## src/rtl/usb_pkg.sv

```systemverilog
// Shared encodings for the USB-style serial transmitter:
// framing states, line driver modes, SYNC pattern, J/K/SE0 levels and EOP lengths.
package usb_pkg;

    typedef enum logic [2:0] {
        ST_IDLE,
        ST_SYNC,
        ST_DATA,
        ST_EOP_SE0,
        ST_EOP_J
    } tx_state_e;

    typedef enum logic [1:0] {
        MODE_IDLE,
        MODE_BIT,
        MODE_SE0,
        MODE_J
    } line_mode_e;

    // SYNC is sent LSB first: seven 0s then a 1
    localparam logic [7:0] SYNC_PATTERN = 8'h80;

    // Line levels as {dp, dn}
    localparam logic [1:0] LVL_J   = 2'b10;
    localparam logic [1:0] LVL_K   = 2'b01;
    localparam logic [1:0] LVL_SE0 = 2'b00;

    localparam int unsigned EOP_SE0_LEN = 2;
    localparam int unsigned EOP_J_LEN   = 1;

endpackage

```

## src/rtl/usb_bit_stuff_nrzi.sv

```systemverilog
// Bit stuffing counter, NRZI line level and registered line drivers.
// Every state change happens only on bit strobes; the line holds otherwise.
module usb_bit_stuff_nrzi
    import usb_pkg::*;
#(
    parameter int unsigned STUFF_LEN = 6
) (
    input  logic       clk,
    input  logic       rst,
    input  logic       bit_en,
    input  logic [1:0] mode,
    input  logic       raw_bit,
    output logic       stuff_c,
    output logic       owe_c,
    output logic       usb_dp,
    output logic       usb_dn,
    output logic       usb_oe
);

    localparam int unsigned CNT_W = $clog2(STUFF_LEN + 1);

    logic [CNT_W-1:0] ones_q, ones_d;
    logic             level_q, level_d;
    logic [1:0]       line_q, line_d;
    logic             oe_q, oe_d;

    // This slot carries a stuffed 0 instead of a data bit
    assign stuff_c = (ones_q == CNT_W'(STUFF_LEN));
    // The current data 1 completes a run, so the next slot will be a stuff bit
    assign owe_c   = raw_bit && (ones_q == CNT_W'(STUFF_LEN - 1));

    always_comb begin
        ones_d  = ones_q;
        level_d = level_q;
        line_d  = line_q;
        oe_d    = oe_q;
        if (bit_en) begin
            case (mode)
                MODE_BIT: begin
                    if (stuff_c || !raw_bit) begin
                        level_d = ~level_q;
                        ones_d  = '0;
                    end else begin
                        ones_d  = ones_q + CNT_W'(1);
                    end
                    line_d = level_d ? LVL_J : LVL_K;
                    oe_d   = 1'b1;
                end
                MODE_SE0: begin
                    ones_d  = '0;
                    level_d = 1'b1;
                    line_d  = LVL_SE0;
                    oe_d    = 1'b1;
                end
                MODE_J: begin
                    ones_d  = '0;
                    level_d = 1'b1;
                    line_d  = LVL_J;
                    oe_d    = 1'b1;
                end
                default: begin
                    ones_d  = '0;
                    level_d = 1'b1;
                    line_d  = LVL_J;
                    oe_d    = 1'b0;
                end
            endcase
        end
    end

    always_ff @(posedge clk or posedge rst) begin
        if (rst) begin
            ones_q  <= '0;
            level_q <= 1'b1;
            line_q  <= LVL_J;
            oe_q    <= 1'b0;
        end else begin
            ones_q  <= ones_d;
            level_q <= level_d;
            line_q  <= line_d;
            oe_q    <= oe_d;
        end
    end

    assign usb_dp = line_q[1];
    assign usb_dn = line_q[0];
    assign usb_oe = oe_q;

endmodule

```

## src/rtl/link_serial_t.sv

```systemverilog
// Packet serializer: one-byte holding register, byte shifter and framing FSM
// (SYNC, stuffed NRZI data, EOP) driving a USB-style differential line.
module link_serial_t
    import usb_pkg::*;
#(
    parameter int unsigned STUFF_LEN = 6
) (
    input  logic       clk,
    input  logic       rst,
    input  logic       tx_bit_en,
    input  logic       tx_to_sop,
    input  logic       tx_to_eop,
    input  logic       tx_to_valid,
    output logic       tx_to_ready,
    input  logic [7:0] tx_to_data,
    output logic       usb_dp,
    output logic       usb_dn,
    output logic       usb_oe,
    output logic       tx_err
);

    tx_state_e  state_q, state_d;
    logic [7:0] shift_q, shift_d;
    logic [3:0] bit_cnt_q, bit_cnt_d;
    logic [1:0] eop_cnt_q, eop_cnt_d;
    logic       cur_eop_q, cur_eop_d;
    logic [7:0] hold_data_q, hold_data_d;
    logic       hold_sop_q, hold_sop_d;
    logic       hold_eop_q, hold_eop_d;
    logic       tx_to_ready_q, tx_to_ready_d;
    logic       tx_err_q, tx_err_d;

    line_mode_e mode;
    logic       accept;
    logic       consume;
    logic       byte_done;
    logic       stuff_c;
    logic       owe_c;

    assign accept = tx_to_valid && tx_to_ready_q;

    always_comb begin
        state_d       = state_q;
        shift_d       = shift_q;
        bit_cnt_d     = bit_cnt_q;
        eop_cnt_d     = eop_cnt_q;
        cur_eop_d     = cur_eop_q;
        hold_data_d   = hold_data_q;
        hold_sop_d    = hold_sop_q;
        hold_eop_d    = hold_eop_q;
        tx_to_ready_d = tx_to_ready_q;
        tx_err_d      = 1'b0;
        mode          = MODE_IDLE;
        consume       = 1'b0;
        byte_done     = 1'b0;

        case (state_q)
            ST_IDLE: begin
                // The sop byte stays held until SYNC finishes; a non-sop byte is dropped
                if (tx_bit_en && !tx_to_ready_q) begin
                    if (hold_sop_q) begin
                        state_d   = ST_SYNC;
                        shift_d   = SYNC_PATTERN;
                        bit_cnt_d = 4'd0;
                        cur_eop_d = 1'b0;
                    end else begin
                        consume  = 1'b1;
                        tx_err_d = 1'b1;
                    end
                end
            end
            ST_SYNC, ST_DATA: begin
                mode = MODE_BIT;
                if (tx_bit_en) begin
                    if (stuff_c) begin
                        byte_done = (bit_cnt_q == 4'd8);
                    end else begin
                        shift_d = {1'b0, shift_q[7:1]};
                        if (bit_cnt_q == 4'd7) begin
                            if (owe_c) bit_cnt_d = 4'd8;
                            else       byte_done = 1'b1;
                        end else begin
                            bit_cnt_d = bit_cnt_q + 4'd1;
                        end
                    end
                    // Next byte is loaded on the very slot the current one ends
                    if (byte_done) begin
                        bit_cnt_d = 4'd0;
                        eop_cnt_d = 2'd0;
                        if (state_q == ST_DATA && cur_eop_q) begin
                            state_d = ST_EOP_SE0;
                        end else if (!tx_to_ready_q) begin
                            state_d   = ST_DATA;
                            shift_d   = hold_data_q;
                            cur_eop_d = hold_eop_q;
                            consume   = 1'b1;
                        end else begin
                            state_d  = ST_EOP_SE0;
                            tx_err_d = 1'b1;
                        end
                    end
                end
            end
            ST_EOP_SE0: begin
                mode = MODE_SE0;
                if (tx_bit_en) begin
                    if (eop_cnt_q == 2'(EOP_SE0_LEN - 1)) begin
                        state_d   = ST_EOP_J;
                        eop_cnt_d = 2'd0;
                    end else begin
                        eop_cnt_d = eop_cnt_q + 2'd1;
                    end
                end
            end
            ST_EOP_J: begin
                mode = MODE_J;
                if (tx_bit_en) begin
                    if (eop_cnt_q == 2'(EOP_J_LEN - 1)) begin
                        state_d   = ST_IDLE;
                        eop_cnt_d = 2'd0;
                    end else begin
                        eop_cnt_d = eop_cnt_q + 2'd1;
                    end
                end
            end
            default: state_d = ST_IDLE;
        endcase

        if (consume) begin
            tx_to_ready_d = 1'b1;
        end else if (accept) begin
            tx_to_ready_d = 1'b0;
            hold_data_d   = tx_to_data;
            hold_sop_d    = tx_to_sop;
            hold_eop_d    = tx_to_eop;
        end
    end

    always_ff @(posedge clk or posedge rst) begin
        if (rst) begin
            state_q       <= ST_IDLE;
            shift_q       <= 8'd0;
            bit_cnt_q     <= 4'd0;
            eop_cnt_q     <= 2'd0;
            cur_eop_q     <= 1'b0;
            hold_data_q   <= 8'd0;
            hold_sop_q    <= 1'b0;
            hold_eop_q    <= 1'b0;
            tx_to_ready_q <= 1'b1;
            tx_err_q      <= 1'b0;
        end else begin
            state_q       <= state_d;
            shift_q       <= shift_d;
            bit_cnt_q     <= bit_cnt_d;
            eop_cnt_q     <= eop_cnt_d;
            cur_eop_q     <= cur_eop_d;
            hold_data_q   <= hold_data_d;
            hold_sop_q    <= hold_sop_d;
            hold_eop_q    <= hold_eop_d;
            tx_to_ready_q <= tx_to_ready_d;
            tx_err_q      <= tx_err_d;
        end
    end

    usb_bit_stuff_nrzi #(
        .STUFF_LEN (STUFF_LEN)
    ) u_line (
        .clk     (clk),
        .rst     (rst),
        .bit_en  (tx_bit_en),
        .mode    (mode),
        .raw_bit (shift_q[0]),
        .stuff_c (stuff_c),
        .owe_c   (owe_c),
        .usb_dp  (usb_dp),
        .usb_dn  (usb_dn),
        .usb_oe  (usb_oe)
    );

    assign tx_to_ready = tx_to_ready_q;
    assign tx_err      = tx_err_q;

endmodule

```

## config.mk

```make
export PLATFORM = asap7
export DESIGN_NAME = link_serial_t
export DESIGN_NICKNAME = d
export VERILOG_FILES = /design/src/rtl/usb_pkg.sv /design/src/rtl/usb_bit_stuff_nrzi.sv /design/src/rtl/link_serial_t.sv
export SDC_FILE = /design/constraint.sdc
export NUM_CORES = 1
export LEC_CHECK = 0
export ABC_AREA = 0
export BUFFER_PORTS_ARGS = -buffer_cell BUFx2_ASAP7_75t_R
export CORE_MARGIN = 1.2
export CORE_UTILIZATION = 45
export CORNER = BC
export DETAILED_ROUTE_END_ITERATION = 16
export PLACE_DENSITY = 0.72
export SYNTH_ARGS = -nofsm -noshare
export SYNTH_HDL_FRONTEND = slang
export SYNTH_SLANG_ARGS = --single-unit
```

## constraint.sdc

```tcl
# times in ps, capacitances in fF
create_clock -name clk -period 420 [get_ports clk]
set_input_delay 0 -clock clk [delete_from_list [all_inputs] [get_ports clk]]
set_output_delay 0 -clock clk [all_outputs]
set_load 1 [all_outputs]
```

==> results of run 1 <==
power by group:
| part | total, mW | switching [mW] | internal (mW) | leakage [nW] |
|---|---|---|---|---|
| Sequential | 0.286 | 0.0682 | 0.218 | 4.34 |
| Combinational | 0.411 | 0.205 | 0.207 | 13.9 |
| Clock | 0.0967 | 0.0454 | 0.0512 | 0.718 |
layout make-up:
cell class / count / area [um^2] / area share
flip-flops and latches: 37 / 14.03 / 0.3607
repair buffers: 54 / 3.937 / 0.1012
multi-input cells: 149 / 15.54 / 0.3997
inverters: 25 / 1.108 / 0.02850
tie cells: 37 / 1.618 / 0.04162
well taps: 60 / 1.750 / 0.04499
clock buffers: 8 / 0.9040 / 0.02325
worst max-delay path, cell delays in order, from the launching register on:
cell and delay, ps:
DFFASRHQNx1 71, AND2x4 23, OAI21x1 13, OA211x2 51, OA21x2 25, OA211x2 29
AOI21x1 9
synth_stat cells (2+ instances only):
library cell / number
OR5x1: 2
AOI221x1: 2
OR2x2: 4
BUFx6f: 4
AND2x2: 10
AO21x1: 16
OAI21x1: 4
NAND2x1: 25
OA211x2: 4
AND4x2: 2
AOI21x1: 9
INVx1: 24
AO32x1: 10
AND3x1: 10
BUFx2: 4
OR4x1: 3
OA21x2: 22
OR3x1: 2
DFFASRHQNx1: 37
AND4x1: 4
OAI22x1: 2
BUFx8: 2
NOR2x1: 8
layer usage:
| layer | part of all wire | up-vias | GRT usage |
|---|---|---|---|
| M2 | 0.40 | 1300 | 0.1385 |
| M6 | 0 | 0 | 0 |
| M1 | - | 916 | - |
| M7 | 0 | - | 0 |
| M3 | 0.51 | 101 | 0.1364 |
| M5 | 0.020 | 0 | 0.01445 |
| M4 | 0.066 | 16 | 0.02094 |
kinds of logic (layout without fill, tap and decap cells):
logic type | after synthesis | after routing | share of synthesized area
compound gates | 74 | 74 | 0.2640
xor+xnor | 2 | 2 | 0.01001
buf+inv | 36 | 87 | 0.07556
flops | 37 | 37 | 0.4379
other cells | 1 | 37 | 0.001365
simple gates | 73 | 73 | 0.2112
how the worst max path moves through the flow:
stage	slack [ps]	from	to	depth (start not counted)
finish	185	state_q[0]	cur_eop_q	6
global route	180	state_q[0]	cur_eop_q	6
CTS	185	state_q[0]	cur_eop_q	6
detailed placement	188	state_q[0]	cur_eop_q	6
global placement	193	state_q[0]	cur_eop_q	6
floorplan	223	u_line.ones_q[0]	shift_q[0]	6
repair_timing:
item                                    4_1_cts  5_1_grt
endpoints found under the hold margin        17        0
endpoints found under the setup margin        0        0
hold buffers                                 36        0
registers in the layout, summed over array words and instances (netlist names), 2 cells and up:
name           cells
state_q            3
u_line.ones_q      3
eop_cnt_q          2
u_line.line_q      2
shift_q            8
hold_data_q        8
bit_cnt_q          4
==> reports/summary.txt, run 1 <==
io pins = 19
final setup TNS = 0 ps
reg2reg end = cur_eop_q
peak supply drop = 4506 uV
Design Area, Final = 38.88 um^2
CTS max path bufs = 2
DRT Pass-1 Iters = 3
Required @ worst endpoint = 446 ps
CTS Root Cell = BUFx2
worst hold slack = 3.148 ps
Yosys top cell area share = 0.4379
Antenna diodes = 0
M3 wire len = 310 um
Num CTS Buffers = 5
final WL = 604 um
most common cell after layout, fill and taps aside = BUFx2
detailed placement HPWL = 418.3 um
Seq cells post-synth = 37
PostCTS Resize Cnt = 0
status = finished, final reports clean
Power Total = 0.7940 mW
Critical Path Fanout Max = 17
Reg2Reg Setup Slack = 185 ps
Rows = 30
gr usage total = 0.06419
post-synthesis cell count = 223
Max Freq = 4.261 GHz
worst setup margin = 185.3 ps
Initial Utilization = 0.4725
CTS tree = done
max cap viols = 0
asr flop ratio synth = 1.000
postcts setup bufs = 0
Final Core Density = 0.5735
DIE AREA = 117.4 um^2
pre-CTS setup slack = 187.6 ps
vias in the first global route = 2200
post-synthesis cell area = 32.03 um^2
fin crit share = 0.5587
worst reg2reg path depth = 6
leakage = 18.95 nW
grt ovf = 0
clock slew at the register clock pins of the worst setup and hold paths = 26 ps
M4 wire length = 40 um
CP startpoint kind = flop
Setup Crit Path Kind = flop to flop
largest net degree at the start of global routing = 38
share of the yosys chip area belonging to registers = 0.4379
WL M2 = 240 um
crit path DAT = 261 ps
detailed-route via count = 2333
Initial DRC Count = 60
ranking of synthesized cells by area = DFFASRHQNx1 44%, OA21x2 7.0%, NAND2x1 6.8%
Area after DPL = 35.36 um^2
GP Congestion = 0.5402
Slew headroom = 0.2615
Vias/cell = 6.305
Yosys warnings = 1
worst hold path type = input pin to flop
fillcell total = 367
min-delay src = tx_to_valid
first-pass GRT wire length = 1004 um
WHS Endpoint = tx_to_ready
post-synth cell types = 36
Sink Count = 37
Skew-Pair Late Insertion Delay = 39 ps
Clock H-tree levels = 2
port bufs = 18
Syn Area/Cell = 0.1436 um^2
Core Region = 67.80 um^2
final net count = 323
Main synth FF type = DFFASRHQNx1
number of remaining DRC errors = 0
die height = 10.84 um
drt wl/cell = 1.632 um
Layout area overhead = 21.39%
Worst Hold Depth = 5
Cell Count, Final, Fillers Out = 370
critical path capture point type = flop
layout cell share with drive strength beyond 1 = 0.3581
# setup viols final = 0
minimum clock period = 234.7 ps
Hold Violations, Final = 0
R2R Path Start = state_q[0]
Slew Viols, Final = 0
RSZ-0062 raised after global routing = no
pwr/cell area = 20420 mW/mm^2
Die Span X = 10.84 um
Post-Place Cells = 326
most frequent cells in the layout = 60 x BUFx2, 37 x DFFASRHQNx1, 37 x TIEHIx1, 25 x NAND2x1, 24 x INVx1
Final Skew = 3.250 ps
ANT nets after route = 0
top cell type by total area after synthesis = DFFASRHQNx1
Slew @ Worst Pin = 236.3 ps
No activity file was read; power rests on OpenSTA's default activity.
==> run 2, diff against run 1 <==
PLACE_DENSITY = 0.74   (was 0.72)
clock period = 210 ps   (was 420 ps; I/O delays follow)
==> run 2 against run 1 <==
Net effect:
- combinational power rose by 130%
- routed wire length is 2.3% higher
- maximum frequency up 14%
- power up 110%
- sequential share of layout area decreased by 2.0 points
- final area increased by 5.7%
- critical endpoint is now bit_cnt_q[0]
- largest cell class unchanged
- largest power group unchanged
- highest routed layer unchanged
==> reports/summary.txt, run 2 (synthesized netlist as in run 1, its figures left out) <==
worst hold slack = 0.4738 ps (-2.674 ps)
GP Congestion = 0.5821 (+7.8%)
detailed-route via count = 2464 (+5.6%)
Slew Viols, Final = 0 (unchanged)
Rows = 30 (unchanged)
gr usage total = 0.06544 (+0.001246)
Final Core Density = 0.6065 (+0.03290)
WL M2 = 226 um (-5.8%)
# setup viols final = 0 (unchanged)
Max Freq = 4.866 GHz (+14%)
Initial DRC Count = 66 (+10%)
crit path DAT = 233 ps (-28 ps)
most frequent cells in the layout = 62 x BUFx2, 37 x DFFASRHQNx1, 37 x TIEHIx1, 25 x NAND2x1, 24 x INVx1
Antenna diodes = 0 (unchanged)
worst setup margin = 4.499 ps (-180.8 ps)
Required @ worst endpoint = 238 ps (-208 ps)
first-pass GRT wire length = 1032 um (+2.8%)
Core Region = 67.80 um^2 (unchanged)
minimum clock period = 205.5 ps (-29.16 ps)
Design Area, Final = 41.12 um^2 (+5.7%)
most common cell after layout, fill and taps aside = BUFx2
Clock H-tree levels = 2 (unchanged)
drt wl/cell = 1.565 um (-4.2%)
number of remaining DRC errors = 0 (unchanged)
status = finished, final reports clean
CTS Root Cell = BUFx2
Post-Place Cells = 338 (+3.7%)
Critical Path Fanout Max = 9 (-8)
Reg2Reg Setup Slack = 4 ps (-181 ps)
final WL = 618 um (+2.3%)
CTS max path bufs = 2 (unchanged)
pwr/cell area = 41090 mW/mm^2 (+100%)
clock slew at the register clock pins of the worst setup and hold paths = 25 ps (about the same)
DRT Pass-1 Iters = 3 (unchanged)
R2R Path Start = state_q[1]
die height = 10.84 um (unchanged)
Area after DPL = 36.46 um^2 (+3.1%)
layout cell share with drive strength beyond 1 = 0.4090 (+0.05089)
grt ovf = 0 (unchanged)
fin crit share = 0.9786 (+0.4199)
detailed placement HPWL = 448.8 um (+7.3%)
ANT nets after route = 0 (unchanged)
CP startpoint kind = flop
Die Span X = 10.84 um (unchanged)
leakage = 21.44 nW (+13%)
worst hold path type = input pin to async pin
Initial Utilization = 0.4725 (unchanged)
Num CTS Buffers = 5 (unchanged)
max cap viols = 0 (unchanged)
vias in the first global route = 2336 (+6.2%)
Hold Violations, Final = 0 (unchanged)
Slew headroom = 0.6977 (+0.4362)
leading registers by flop count = hold_data_q (8), shift_q (8), bit_cnt_q (4)
port bufs = 18 (unchanged)
M4 wire length = 45 um (+13%)
Sink Count = 37 (unchanged)
final net count = 348 (+7.7%)
largest net degree at the start of global routing = 25 (-34%)
Power Total = 1.690 mW (+110%)
peak supply drop = 7432 uV (+65%)
Skew-Pair Late Insertion Delay = 39 ps (about the same)
pre-CTS setup slack = -9.177 ps (-196.8 ps)
Final Skew = 3.683 ps (+0.4327 ps)
critical path capture point type = flop
CTS tree = done
DIE AREA = 117.4 um^2 (unchanged)
Setup Crit Path Kind = flop to flop
reg2reg end = bit_cnt_q[0]
Vias/cell = 6.238 (-1.1%)
Slew @ Worst Pin = 96.74 ps (-139.6 ps)
Cell Count, Final, Fillers Out = 395 (+6.8%)
Layout area overhead = 28.36%
final setup TNS = 0 ps (unchanged)
M3 wire len = 331 um (+6.8%)
io pins = 19 (unchanged)
worst reg2reg path depth = 6 (unchanged)
-- run 2: cell count changes in the layout (fill, tap and decap cells not counted) --
cell	previous run	this run
BUFx2	60	62
BUFx3	0	22
BUFx6f	0	1
OR4x1	3	2
OR4x2	0	1
-- run 2: critical path, stage by stage, from the launching register on --
cell and delay, ps:
DFFASRHQNx1 54, BUFx3 20, XOR2x2 28, NAND2x1 23
OR5x1 41, NAND2x1 10, OA21x2 17
-- run 2: layout make-up --
cell class / count / area, um^2
Inverter: 25 / 1.108
Tap cell: 60 / 1.750
Fill cell: 358 / 26.68
Multi-Input combinational cell: 149 / 15.56
Tie cell: 37 / 1.618
Timing Repair Buffer: 79 / 6.153
Clock buffer: 8 / 0.9040
Sequential cell: 37 / 14.03
-- run 2: worst max path at each step --
stage / depth (start not counted) / start / to
6_report: 6 / state_q[1] / bit_cnt_q[0]
5_1_grt: 6 / state_q[1] / bit_cnt_q[0]
4_1_cts: 6 / state_q[1] / bit_cnt_q[0]
3_5_place_dp: 6 / state_q[1] / shift_q[6]
3_3_place_gp: 6 / state_q[1] / shift_q[3]
2_1_floorplan: 6 / u_line.ones_q[0] / shift_q[0]
-- run 2: repair_timing --
action                     CTS  global route
gates cloned                 0             0
hold endpoints to repair    30             0
resized for setup            0             1
hold buffers                38             0
setup endpoints to repair    7             6
setup buffers                6             5
-- run 2: routing by layer --
| layer | track usage | share of wire |
|---|---|---|
| M7 | 0 | 0 |
| M6 | 0 | 0 |
| M5 | 0.01617 | 0.023 |
| M4 | 0.01995 | 0.073 |
| M3 | 0.1415 | 0.54 |
| M2 | 0.1383 | 0.37 |
-- run 2: where the power goes --
| group | total [mW] | switching, mW | internal, mW |
|---|---|---|---|
| registers | 0.541 | 0.106 | 0.434 |
| clock network | 0.191 | 0.0884 | 0.102 |
| logic | 0.958 | 0.463 | 0.496 |
| total | 1.69 | 0.657 | 1.03 |
==> run 3, diff against run 2 <==
PLACE_DENSITY = 0.72   (was 0.74)
clock period = 230 ps   (was 210 ps; I/O delays follow)
==> run 3 against run 2 <==
Net effect:
- final cell count down 4.1%
- critical path depth did not move
- non-clock buffer count fell by 16
- the run now ends with hold timing unresolved
- worst hold slack lost 0.58 ps
- core utilization decreased by 2.3 points
- count of clock-buffer cells in the layout shrank 2
- first-iteration DRC count decreased by 38%
- flip-flop and latch count unchanged
- final area down 3.8%
==> reports/summary.txt, run 3 (synthesized netlist as in run 1, its figures left out) <==
status = finished with violations
failing checks = hold timing
die height = 10.84 um (unchanged)
CP Cell Sequence = INVx1 -> AND4x2 -> OA21x2 -> OR4x1 -> AO32x1 -> AOI21x1
peak supply drop = 6056 uV (-19%)
worst hold path type = input pin to async pin
Clock H-tree levels = 2 (unchanged)
final net count = 332 (-4.6%)
Initial DRC Count = 41 (-38%)
CTS max path bufs = 2 (unchanged)
first-pass GRT wire length = 1035 um (+0.29%)
PostCTS Resize Cnt = 0 (unchanged)
drt wl/cell = 1.607 um (+2.7%)
Layout area overhead = 23.53%
Slew Viols, Final = 0 (unchanged)
Rows = 30 (unchanged)
Vias/cell = 6.422 (+3.0%)
Slew @ Worst Pin = 136.0 ps (+39.26 ps)
Skew-Pair Late Insertion Delay = 41 ps (+2 ps)
Slowest-stage cell, CP = DFFASRHQNx1
# setup viols final = 0 (unchanged)
crit path DAT = 241 ps (+7 ps)
Critical Path Fanout Max = 8 (-1)
detailed-route via count = 2434 (-1.2%)
CTS tree = done
Required @ worst endpoint = 257 ps (+19 ps)
critical path capture point type = flop
Slew headroom = 0.5750 (-0.1227)
minimum clock period = 214.3 ps (+8.753 ps)
final WL = 609 um (-1.5%)
Die Span X = 10.84 um (unchanged)
worst hold slack = -0.1039 ps (-0.5777 ps)
Initial Utilization = 0.4725 (unchanged)
Antenna diodes = 0 (unchanged)
GP Congestion = 0.5681 (-2.4%)
fin crit share = 0.9315 (-0.04704)
io pins = 19 (unchanged)
leakage = 19.50 nW (-9.0%)
CTS Root Cell = BUFx2
Setup Crit Path Kind = flop to flop
Num CTS Buffers = 5 (unchanged)
max cap viols = 0 (unchanged)
clock slew at the register clock pins of the worst setup and hold paths = 27 ps (+2 ps)
most frequent cells in the layout = 60 x BUFx2, 37 x DFFASRHQNx1, 37 x TIEHIx1, 25 x NAND2x1, 24 x INVx1
leading registers by flop count = hold_data_q (8), shift_q (8), bit_cnt_q (4)
final setup TNS = 0 ps (unchanged)
number of remaining DRC errors = 0 (unchanged)
Post-CTS Hold Fix Bufs = 37 (-2.6%)
RSZ-0062 raised after global routing = no
Core Region = 67.80 um^2 (unchanged)
detailed placement HPWL = 436.2 um (-2.8%)
layout cell share with drive strength beyond 1 = 0.3762 (-0.03278)
Max Freq = 4.667 GHz (-4.1%)
ANT nets after route = 0 (unchanged)
Sink Count = 37 (unchanged)
vias in the first global route = 2239 (-4.2%)
DIE AREA = 117.4 um^2 (unchanged)
pwr/cell area = 36870 mW/mm^2 (-10%)
postcts setup bufs = 0 (-6)
port bufs = 18 (unchanged)
Hold Violations, Final = 2 (+2)
CP startpoint kind = flop
DRT Pass-1 Iters = 4 (+1)
Final Skew = 4.634 ps (+0.9512 ps)
most common cell after layout, fill and taps aside = BUFx2
grt ovf = 0 (unchanged)
largest net degree at the start of global routing = 38 (+52%)
CP peak stage delay = 58 ps (+4 ps)
gr usage total = 0.06433 (-0.001110)
## run 3: cell type report
cell class | instances | area, um^2
clock buffer | 6 | 0.5395
tap | 60 | 1.750
inverter | 25 | 1.108
fill | 369 | 28.23
timing repair buffer | 63 | 4.826
sequential | 37 | 14.03
tie | 37 | 1.618
clock inverter | 2 | 0.1604
multi-input combinational | 149 | 15.54
## run 3: worst max-delay path: cells and delay by family (launching register included)
| kind | cells | cell delay, ps |
|---|---|---|
| buffers and inverters | 1 | 19 |
| AO/OA/AOI/OAI | 3 | 60 |
| AND/OR/NAND/NOR | 2 | 63 |
| flip-flops | 1 | 58 |
## run 3: per-stage QoR
stage | area [um^2] | instances | total power [mW] | setup slack (ps) | util
after floorplan | 33.61 | 259 | 1.193 | 33.08 | -
after global routing | 39.57 | 379 | 1.510 | 10.41 | 0.5837
after detailed placement | 36.17 | 334 | 1.269 | 21.53 | 0.5335
final | 39.57 | 379 | 1.459 | 15.75 | 0.5837
after global placement | 36.17 | 334 | 1.261 | 24.02 | 0.5335
after CTS | 39.57 | 379 | 1.458 | 17.58 | 0.5837
## run 3: per-layer routing
layer  routed length (um)  up-vias  track usage
M6                      0        0            0
M2                    241     1378       0.1469
M5                     13        0      0.01514
M3                    314      106       0.1308
M7                      0        -            0
M1                      -      934            -
M4                     40       16      0.01928
## run 3: final timing paths
check | startpoint | to | slack, ps | cells past startpoint
setup / recovery | state_q[1] | shift_q[0] | 16 | 6
hold / removal | rst | hold_data_q[0] | -0.1 | 5
setup reg to reg | state_q[1] | shift_q[0] | 16 | 6
hold reg to reg | u_line.line_q[1] | u_line.line_q[1] | 40 | 1
max in group asynchronous | rst | u_line.line_q[1] | 197 | 5
min in group clk | tx_bit_en | u_line.line_q[1] | 2 | 4
## run 3: report_power, final
part	internal (mW)	total, mW	leakage [nW]	switching (mW)
sequential	0.397	0.501	4.34	0.105
clock	0.0544	0.142	0.484	0.0880
combinational	0.413	0.815	14.7	0.402
total	0.864	1.46	19.5	0.595
